$ cat config.mk
export PLATFORM = ihp-sg13g2
export DESIGN_NAME = fetch_unit
export DESIGN_NICKNAME = d
export VERILOG_FILES = /design/src/rtl/fetch_unit_pkg.sv /design/src/rtl/fetch_pc_reg.sv /design/src/rtl/fetch_unit.sv
export SDC_FILE = /design/constraint.sdc
export NUM_CORES = 1
export LEC_CHECK = 0
export BUFFER_PORTS_ARGS = -buffer_cell sg13g2_buf_2
export CAP_MARGIN = 25
export CORE_AREA = 18 18 163 202
export DETAILED_ROUTE_END_ITERATION = 10
export DIE_AREA = 0 0 181 220
export MAX_ROUTING_LAYER = Metal4
export PLACE_DENSITY = 0.74
export SYNTH_ARGS = -nofsm -noshare
export SYNTH_HDL_FRONTEND = slang
export SYNTH_SLANG_ARGS = --single-unit
$ cat constraint.sdc
create_clock -name clk -period 3.1 [get_ports clk]
set_input_delay 0.155 -clock clk [delete_from_list [all_inputs] [get_ports clk]]
set_output_delay 0.155 -clock clk [all_outputs]
set_load 0.1 [all_outputs]
$ cat src/rtl/fetch_unit_pkg.sv
// Shared definitions for the instruction fetch unit: datapath width,
// default reset PC and the fetch FSM state encoding.
package fetch_unit_pkg;

    localparam int XLEN = 32;

    localparam logic [XLEN-1:0] DEFAULT_RESET_PC = 32'h0000_0000;

    typedef enum logic [1:0] {
        BOOT  = 2'd0,
        RUN   = 2'd1,
        FAULT = 2'd2
    } fetch_state_e;

endpackage

$ cat src/rtl/fetch_pc_reg.sv
// Program counter register with its next-PC mux.
// A redirect load wins over a sequential advance; otherwise the PC holds.
// The +4 increment wraps naturally modulo 2^32.
module fetch_pc_reg
    import fetch_unit_pkg::*;
#(
    parameter logic [XLEN-1:0] RESET_PC = DEFAULT_RESET_PC
) (
    input  logic            clk,
    input  logic            rst_n,
    input  logic            load_valid,
    input  logic [XLEN-1:0] load_addr,
    input  logic            advance,
    output logic [XLEN-1:0] pc
);

    logic [XLEN-1:0] pc_q;
    logic [XLEN-1:0] pc_d;

    // Next-PC selection: redirect, sequential step, or hold.
    always_comb begin
        pc_d = pc_q;
        if (load_valid) begin
            pc_d = load_addr;
        end else if (advance) begin
            pc_d = pc_q + XLEN'(4);
        end
    end

    // PC state register.
    always_ff @(posedge clk or negedge rst_n) begin
        if (!rst_n) begin
            pc_q <= RESET_PC;
        end else begin
            pc_q <= pc_d;
        end
    end

    assign pc = pc_q;

endmodule

$ cat src/rtl/fetch_unit.sv
// Instruction fetch unit: BOOT/RUN/FAULT sequencer, one-entry output
// register towards the decoder with valid/ready handshake, and a
// handshake counter.
// Optional build macro FETCH_MISALIGN_CHECK_EN: when defined, a redirect
// to a non word-aligned target is loaded as-is and faults; when undefined
// the two low target bits are cleared and no fault results.
module fetch_unit
    import fetch_unit_pkg::*;
#(
    parameter logic [XLEN-1:0] RESET_PC   = DEFAULT_RESET_PC,
    parameter int              IMEM_WORDS = 128
) (
    input  logic            clk,
    input  logic            rst_n,
    output logic [XLEN-1:0] instraddr,
    input  logic [XLEN-1:0] instruction,
    input  logic            redirect_valid,
    input  logic [XLEN-1:0] redirect_target,
    output logic            out_valid,
    input  logic            out_ready,
    output logic [XLEN-1:0] out_instr,
    output logic [XLEN-1:0] out_pc,
    output logic [XLEN-1:0] out_pc_plus4,
    output logic            fetch_fault,
    output logic [XLEN-1:0] fetch_count
);

    // One extra bit so IMEM_WORDS*4 == 2^32 would still compare correctly.
    localparam int              LIMIT_W     = XLEN + 1;
    localparam logic [XLEN:0]   FETCH_LIMIT = LIMIT_W'(IMEM_WORDS) * LIMIT_W'(4);

`ifdef FETCH_MISALIGN_CHECK_EN
    localparam logic [XLEN-1:0] REDIRECT_MASK = '1;
`else
    localparam logic [XLEN-1:0] REDIRECT_MASK = ~XLEN'(3);
`endif

    fetch_state_e    state_q, state_d;
    logic            out_valid_q, out_valid_d;
    logic [XLEN-1:0] out_instr_q, out_instr_d;
    logic [XLEN-1:0] out_pc_q, out_pc_d;
    logic [XLEN-1:0] out_pc_plus4_q, out_pc_plus4_d;
    logic            fetch_fault_q, fetch_fault_d;
    logic [XLEN-1:0] fetch_count_q, fetch_count_d;

    logic [XLEN-1:0] pc;
    logic            fetch_en;
    logic            handshake;
    logic            can_accept;
    logic            in_range;
    logic            redirect_misaligned;

    assign handshake  = out_valid_q && out_ready;
    assign can_accept = !out_valid_q || out_ready;
    assign in_range   = {1'b0, pc} < FETCH_LIMIT;

`ifdef FETCH_MISALIGN_CHECK_EN
    assign redirect_misaligned = |redirect_target[1:0];
`else
    assign redirect_misaligned = 1'b0;
`endif

    fetch_pc_reg #(
        .RESET_PC (RESET_PC)
    ) u_pc_reg (
        .clk        (clk),
        .rst_n      (rst_n),
        .load_valid (redirect_valid),
        .load_addr  (redirect_target & REDIRECT_MASK),
        .advance    (fetch_en),
        .pc         (pc)
    );

    // Sequencer and output-register next-state: redirect first, then per-state behaviour.
    always_comb begin
        state_d        = state_q;
        out_valid_d    = out_valid_q;
        out_instr_d    = out_instr_q;
        out_pc_d       = out_pc_q;
        out_pc_plus4_d = out_pc_plus4_q;
        fetch_fault_d  = fetch_fault_q;
        fetch_count_d  = fetch_count_q + XLEN'(handshake);
        fetch_en       = 1'b0;
        if (redirect_valid) begin
            out_valid_d   = 1'b0;
            state_d       = redirect_misaligned ? FAULT : RUN;
            fetch_fault_d = redirect_misaligned;
        end else begin
            case (state_q)
                BOOT: begin
                    state_d = RUN;
                end
                RUN: begin
                    if (!in_range) begin
                        // Stop fetching but let a pending entry drain.
                        state_d       = FAULT;
                        fetch_fault_d = 1'b1;
                        if (out_ready) begin
                            out_valid_d = 1'b0;
                        end
                    end else if (can_accept) begin
                        fetch_en       = 1'b1;
                        out_valid_d    = 1'b1;
                        out_instr_d    = instruction;
                        out_pc_d       = pc;
                        out_pc_plus4_d = pc + XLEN'(4);
                    end
                end
                FAULT: begin
                    if (out_ready) begin
                        out_valid_d = 1'b0;
                    end
                end
                default: begin
                    state_d = BOOT;
                end
            endcase
        end
    end

    // State, output register and counter flops.
    always_ff @(posedge clk or negedge rst_n) begin
        if (!rst_n) begin
            state_q        <= BOOT;
            out_valid_q    <= 1'b0;
            out_instr_q    <= '0;
            out_pc_q       <= '0;
            out_pc_plus4_q <= '0;
            fetch_fault_q  <= 1'b0;
            fetch_count_q  <= '0;
        end else begin
            state_q        <= state_d;
            out_valid_q    <= out_valid_d;
            out_instr_q    <= out_instr_d;
            out_pc_q       <= out_pc_d;
            out_pc_plus4_q <= out_pc_plus4_d;
            fetch_fault_q  <= fetch_fault_d;
            fetch_count_q  <= fetch_count_d;
        end
    end

    assign instraddr    = pc;
    assign out_valid    = out_valid_q;
    assign out_instr    = out_instr_q;
    assign out_pc       = out_pc_q;
    assign out_pc_plus4 = out_pc_plus4_q;
    assign fetch_fault  = fetch_fault_q;
    assign fetch_count  = fetch_count_q;

endmodule

==> results of run 1 <==
-- cell usage after synthesis (all sizes together) --
cell type	instances	area share
and2	2	0.0016
and3	3	0.0034
dfrbpq	158	0.68
xnor2	33	0.042
tielo	1	0.00064
mux2	62	0.099
nand2	26	0.017
nand4	8	0.0077
nand3	12	0.0096
inv	6	0.0029
buf	32	0.025
nand2b	2	0.0016
nor2	15	0.0096
or2	5	0.0042
a21oi	12	0.0096
nor2b	46	0.037
nor3	6	0.0054
and4	4	0.0053
nor4	12	0.012
nand3b	1	0.0011
xor2	12	0.015
o21ai	9	0.0072
-- flip-flops by register name, indices dropped and copies added (netlist names) --
signal,cells
out_pc,30
out_pc_plus4,30
fetch_fault,1
out_valid,1
u_pc_reg.pc,30
fetch_count,32
out_instr,32
state_q,2
-- critical path, cell delays in order (launching register included) --
cell and delay (ns):
sg13g2_dfrbpq_1 0.23, sg13g2_nor2b_1 0.18, sg13g2_nand3b_1 0.30, sg13g2_nor3_1 0.18, sg13g2_buf_1 0.15, sg13g2_buf_1 0.20
sg13g2_buf_1 0.22, sg13g2_buf_1 0.20, sg13g2_buf_1 0.20, sg13g2_nor2b_1 0.07
-- metal layers --
metal | wire length (um) | vias to the layer above | part of all wire
Metal2 | 14400 | 2158 | 0.57
Metal3 | 10600 | 67 | 0.42
Metal4 | 446 | 0 | 0.018
Metal5 | 0 | - | 0
Metal1 | - | 2404 | -
-- worst min-delay path by stage --
stage	from	endpoint	slack (ns)	cells past startpoint
3_3_place_gp	out_pc[24]$_DFFE_PN0P_	out_pc[24]$_DFFE_PN0P_	0.26	1
4_1_cts	out_ready	fetch_count[0]$_DFF_PN0_	0.004	3
2_1_floorplan	rst_n	fetch_count[0]$_DFF_PN0_	0.25	0
3_5_place_dp	out_pc_plus4[15]$_DFFE_PN0P_	out_pc_plus4[15]$_DFFE_PN0P_	0.27	1
5_1_grt	out_ready	fetch_count[1]$_DFF_PN0_	0.02	3
6_report	out_ready	fetch_count[0]$_DFF_PN0_	0.01	3
-- per-stage QoR --
step           total power, mW  area [um2]  hold slack (ns)
2_1_floorplan             3.04       11400            0.252
3_3_place_gp              3.14       13400            0.264
5_1_grt                   5.51       16000           0.0171
6_report                  5.37       16000           0.0141
4_1_cts                   5.39       16000          0.00369
3_5_place_dp              3.15       13400            0.266
-- kinds of logic after synthesis --
family                    count (synthesis)  share of synthesized area
and+or+nand+nor                         142                      0.115
muxes                                    62                     0.0992
AOI/OAI and AO/OA                        21                     0.0168
buffers and inverters                    38                     0.0277
other                                     1                   0.000640
xor gates and xnor gates                 45                     0.0576
DFF                                     158                      0.683
-- area by class of cell --
type	count	area, um2	area share
Clock inverter	2	10.9	0.000682
Multi-Input combinational cell	270	3280	0.205
Inverter	6	32.7	0.00204
Clock buffer	49	1500	0.0942
Tie cell	6	43.5	0.00273
Sequential cell	158	7740	0.485
Timing Repair Buffer	331	3370	0.211
-- power by group --
group	switching (mW)	internal (mW)	total [mW]
Clock	0.666	1.53	2.20
Sequential	0.0301	2.80	2.83
Combinational	0.231	0.118	0.349
==> summary.md, run 1 <==
| Metric | Value |
|---|---|
| Required @ worst endpoint | `3.34 ns` |
| Commonest non-fill, non-tap cells in the layout | `sg13g2_buf_2 (221), sg13g2_dfrbpq_1 (158), sg13g2_mux2_1 (62), sg13g2_dlygate4sd3_1 (62), sg13g2_buf_1 (48)` |
| Hold-fix buffers, CTS | `62` |
| Yosys cell types | `29` |
| Buffer type at the clock tree root | `sg13g2_buf_8` |
| Global routing Metal3 resource utilization | `0.125` |
| Metal4 global-route usage | `0.000911` |
| Dpl cells | `709` |
| Largest net degree at the start of global routing | `17` |
| Fraction of final layout cells sized beyond drive strength 1 | `0.333` |
| Num Clock Sinks | `158` |
| Number of clock buffers inserted by TritonCTS | `49` |
| Wire length per cell | `30.9 um` |
| Initial core utilization | `0.433` |
| Sum of net half-perimeters after detailed placement | `18,500 um` |
| Cell Rows | `48` |
| Overall die width | `181 um` |
| Critical path fanouts, max | `8` |
| Placer congestion estimate | `0.747` |
| Synth-to-layout area growth | `40.9%` |
| Number of max-fanout violations in the final report | `1` |
| Final setup violation count | `0` |
| Total of max-cap violations | `0` |
| Count of synthesis-stage warnings from yosys | `1` |
| Min-delay worst type | `input pin to flop` |
| Seq cells post-synth | `158` |
| Combined global-route utilization of all metal layers | `0.118` |
| Pre-CTS WS | `1.07 ns` |
| Number of buffers inserted to repair setup after CTS | `0` |
| Critical register-to-register path startpoint | `state_q[0]$_DFFE_PN0P_` |
| Global-route wire length before repair | `38,400 um` |
| Setup CP Type | `flop to flop` |
| GRT Max-Usage Layer | `Metal2` |
| Most common library cell in the layout ignoring fill and taps | `sg13g2_buf_2` |
| Total Die Area | `0.0398 mm2` |
| Post-detailed-route count of antenna-violating nets | `0` |
| Number of tap cells inserted | `0` |
| Critical Path Sink | `out_pc[11]$_DFFE_PN0P_` |
| Period utilisation layout | `0.661` |
| Number of antenna violations at the first check in global routing | `0` |
| CTS tree | `built` |
| H-tree lvl count | `5` |
| Measured slew at the worst slew-check pin | `0.335 ns` |
| Total length of routed wires | `25,400 um` |
| Type of element capturing the critical path | `flop` |
| Startpoint Class | `flop` |
| Worst IR Drop VDD | `4.33 mV` |
| Register area share after synthesis | `0.683` |
| Clock insertion delay at the later pin of the skew report | `0.36 ns` |
| Launching element of the worst setup path | `state_q[0]$_DFFE_PN0P_` |
| Setup skew after layout | `0.00712 ns` |
| Number of gates resized after CTS | `0` |
| Critical path data arrival time | `2.29 ns` |
| Number of top-level pins | `230` |
| Floorplan die height | `220 um` |
| GRT Residual Overflow | `0` |
| Vias after detailed routing | `4,629` |
| Final critical delay including setup and external delays | `2.05 ns` |
| Filler cell count | `1,182` |
| Count of placed standard cells in the final layout, fillers left out | `822` |
| Diodes inserted | `0` |
| RSZ-0062 raised after global routing | `false` |
| Final nets | `890` |
| Gate count after technology mapping | `467` |
| Post-synthesis cell area | `0.0113 mm2` |
| Failing checks | `max-fanout violations` |
| Starting DRC count in detailed routing | `170` |
| Run status | `complete, but fails checks` |
| Final core occ | `0.609` |
| Vias in the first global route | `5,014` |
| Hold violation total from the final report | `0` |
| Per-instance average area after synthesis | `24.3 um2` |
| Via-to-Cell Ratio | `5.63` |
| R2r setup slk | `1.05 ns` |
| Worst slew margin | `0.867` |
| Worst setup margin | `1.05 ns` |
| PortBufs | `221` |
| Sum of negative setup slack | `0 ns` |
| Core Region | `0.0262 mm2` |
| Max-slew violation total from the final report | `0` |
| Clock-pin slew reported for the worst setup and hold paths after clock tree synthesis | `0.03 ns` |
| Peak clock frequency supported by timing | `488 MHz` |
| Fraction of Metal2 tracks used by global routing | `0.227` |
| Leakage dissipation | `797 nW` |
| Clock Path Buffers | `3` |
| Worst reg-to-reg path cell count | `9` |
| Number of search-and-repair iterations in the first detailed-routing pass | `4` |
| End of the worst register-to-register path | `out_pc[11]$_DFFE_PN0P_` |
| Pwr per Cell Area | `336 mW/mm2` |
| # DRC | `0` |
Note: power is estimated with default switching activity, not from simulation.
==> run 2, diff against run 1 <==
PLACE_DENSITY = 0.76   (was 0.74)
clock period = 1.8 ns   (was 3.1 ns; I/O delays follow)
==> run 2 against run 1 <==
Net effect:
- via count decreased by 1.6%
- sequential share of layout area decreased by 0.37 points
- the run still ends with max-fanout violations unresolved
- non-clock buffer count increased by 11
- global-route usage about the same
- power increased by 72%
- critical endpoint is now out_instr[13]$_DFFE_PN0P_
- critical path depth decreased by 3
- worst hold slack improved by 0.0029 ns
==> summary.md, run 2 (same netlist as run 1, synthesis figures left out) <==
| Metric | Value |
|---|---|
| Run status | `complete, but fails checks` |
| Failing checks | `max-fanout violations` |
| Launching element of the worst setup path | `u_pc_reg.pc[26]$_DFFE_PN0P_` |
| Type of element capturing the critical path | `flop` |
| H-tree lvl count | `5` |
| Core Region | `0.0262 mm2` |
| Sw Share | `0.170` |
| Detailed-routing wirelength on Metal2 | `14,800 um` |
| Length of routed Metal4 wiring | `158 um` |
| Global-route wire length before repair | `38,400 um` |
| Vias after detailed routing | `4,557` |
| R2r setup slk | `0.27 ns` |
| Combinational share of power | `0.065` |
| Critical Path, Cell by Cell | `nor4_1, nand4_1, nor3_1, buf_1, buf_1, mux2_1` |
| Min-Delay Startpoint | `redirect_valid` |
| Sum of negative setup slack | `0 ns` |
| Hold path depth | `3` |
| Number of search-and-repair iterations in the first detailed-routing pass | `4` |
| Dpl cells | `718` |
| Largest net degree at the start of global routing | `17` |
| Diodes inserted | `0` |
| Critical path data arrival time | `1.78 ns` |
| Fraction of final layout cells sized beyond drive strength 1 | `0.335` |
| Total of max-cap violations | `0` |
| Number of max-fanout violations in the final report | `1` |
| Clock-pin slew reported for the worst setup and hold paths after clock tree synthesis | `0.02 ns` |
| Levels on crit path | `6` |
| Via-to-Cell Ratio | `5.47` |
| Peak clock frequency supported by timing | `652 MHz` |
| Vias in the first global route | `5,033` |
| Period utilisation layout | `0.852` |
| Final nets | `901` |
| Clock Path Buffers | `3` |
| Final setup violation count | `0` |
| Overall die width | `181 um` |
| Proportion of power drawn by flip-flops and latches | `0.527` |
| Number of antenna violations at the first check in global routing | `0` |
| Number of top-level pins | `230` |
| Worst IR Drop VDD | `15.7 mV` |
| Number of clock buffers inserted by TritonCTS | `49` |
| Setup skew after layout | `0.00749 ns` |
| Slowest library cell on the worst path | `sg13g2_buf_1` |
| Commonest non-fill, non-tap cells in the layout | `sg13g2_buf_2 (225), sg13g2_dfrbpq_1 (158), sg13g2_dlygate4sd3_1 (64)` |
| Worst hold margin | `0.0170 ns` |
| PortBufs | `221` |
| Initial core utilization | `0.433` |
| Post-detailed-route count of antenna-violating nets | `0` |
| Final critical delay including setup and external delays | `1.53 ns` |
| Cell Rows | `48` |
| Buffer type at the clock tree root | `sg13g2_buf_8` |
| Critical path fanouts, max | `8` |
| Leakage dissipation | `789 nW` |
| Min-delay worst type | `input pin to flop` |
| Internal power | `7.66 mW` |
| CTS tree | `built` |
| Pwr per Cell Area | `573 mW/mm2` |
| Longest individual stage delay on the worst path | `0.26 ns` |
| Worst reg-to-reg path cell count | `6` |
| Total Die Area | `0.0398 mm2` |
| Share of power burned in the clock network | `0.407` |
| Number of gates resized after CTS | `0` |
| Max-slew violation total from the final report | `0` |
| Measured slew at the worst slew-check pin | `0.382 ns` |
| Placer congestion estimate | `0.723` |
| Detailed-routed wire length on Metal3 | `10,300 um` |
| Psw | `1.57 mW` |
| # DRC | `0` |
| Hold violation total from the final report | `0` |
| Combined global-route utilization of all metal layers | `0.118` |
| RSZ-0062 raised after global routing | `false` |
| Setup CP Type | `flop to flop` |
| Critical Path Sink | `out_instr[13]$_DFFE_PN0P_` |
| Count of placed standard cells in the final layout, fillers left out | `833` |
| GRT Residual Overflow | `0` |
| Critical register-to-register path startpoint | `u_pc_reg.pc[26]$_DFFE_PN0P_` |
| Synth-to-layout area growth | `42.0%` |
| Number of buffers and inverters on the critical path | `2` |
| End of the worst register-to-register path | `out_instr[13]$_DFFE_PN0P_` |
| Startpoint Class | `flop` |
| Num Clock Sinks | `158` |
| Filler cell count | `1,200` |
| Category of cells accounting for the largest share of critical-path delay | `simple AND/OR/NAND/NOR gates` |
| Most common library cell in the layout ignoring fill and taps | `sg13g2_buf_2` |
| Most frequent cell on the critical path | `sg13g2_buf_1` |
| Top Metal Used | `Metal4` |
| Required @ worst endpoint | `2.04 ns` |
| Starting DRC count in detailed routing | `157` |
| Clock insertion delay at the later pin of the skew report | `0.36 ns` |
| Worst slew margin | `0.847` |
| Sum of net half-perimeters after detailed placement | `18,700 um` |
| Floorplan die height | `220 um` |
| Total length of routed wires | `25,300 um` |
| Wire length per cell | `30.3 um` |
| Number of tap cells inserted | `0` |
## run 2: cell types whose count changed in the layout (fill, tap and decap cells not counted)
cell	before	now
sg13g2_buf_1	48	52
sg13g2_buf_2	221	225
sg13g2_buf_8	33	34
sg13g2_dlygate4sd3_1	62	64
## run 2: cell type report
| cell class | count | area [um2] | area share |
|---|---|---|---|
| Clock buffer | 49 | 1500 | 0.0935 |
| Clock inverter | 2 | 10.9 | 0.000676 |
| Inverter | 6 | 32.7 | 0.00203 |
| Multi-Input combinational cell | 270 | 3280 | 0.204 |
| Sequential cell | 158 | 7740 | 0.481 |
| Tie cell | 6 | 43.5 | 0.00271 |
| Timing Repair Buffer | 342 | 3490 | 0.217 |
## run 2: worst min-delay path by stage
stage | end | slack, ns
after floorplan | fetch_count[0]$_DFF_PN0_ | 0.19
after global placement | u_pc_reg.pc[3]$_DFFE_PN0P_ | 0.26
after detailed placement | u_pc_reg.pc[3]$_DFFE_PN0P_ | 0.26
after CTS | out_valid$_DFFE_PN0P_ | 0.0006
after global routing | state_q[1]$_DFFE_PN0P_ | 0.02
final | out_valid$_DFFE_PN0P_ | 0.02
## run 2: what timing repair did
item                                   in CTS  in global routing
hold buffers                               64                  0
setup buffers                               0                  0
endpoints found under the hold margin      65                  0
## run 2: tightest hold or removal path: cells and delay by family
| family | cells | cell delay (ns) |
|---|---|---|
| compound gates | 1 | 0.05 |
| buf+inv | 2 | 0.20 |
## run 2: layer usage
layer | vias to the layer above | global-route usage
Metal4 | 0 | 0.00114
Metal3 | 29 | 0.122
Metal2 | 2109 | 0.230
Metal5 | - | -
Metal1 | 2419 | -
## run 2: stage by stage
stage / power [mW] / cell area [um2] / utilization / worst slack [ns]
floorplan: 5.24 / 11400 / - / 0.0594
global placement: 5.40 / 13500 / 0.516 / 0.301
detailed placement: 5.41 / 13500 / 0.516 / 0.266
CTS: 9.26 / 16100 / 0.614 / 0.256
global route: 9.45 / 16100 / 0.614 / 0.153
finish: 9.23 / 16100 / 0.614 / 0.266
## run 2: power by group through the flow
stage          Clock [mW]  Sequential, mW  Combinational (mW)
2_1_floorplan           0            5.12               0.110
3_3_place_gp            0            4.90               0.507
3_5_place_dp            0            4.90               0.513
4_1_cts              3.80            4.86               0.600
5_1_grt              3.94            4.87               0.632
6_report             3.76            4.86               0.604
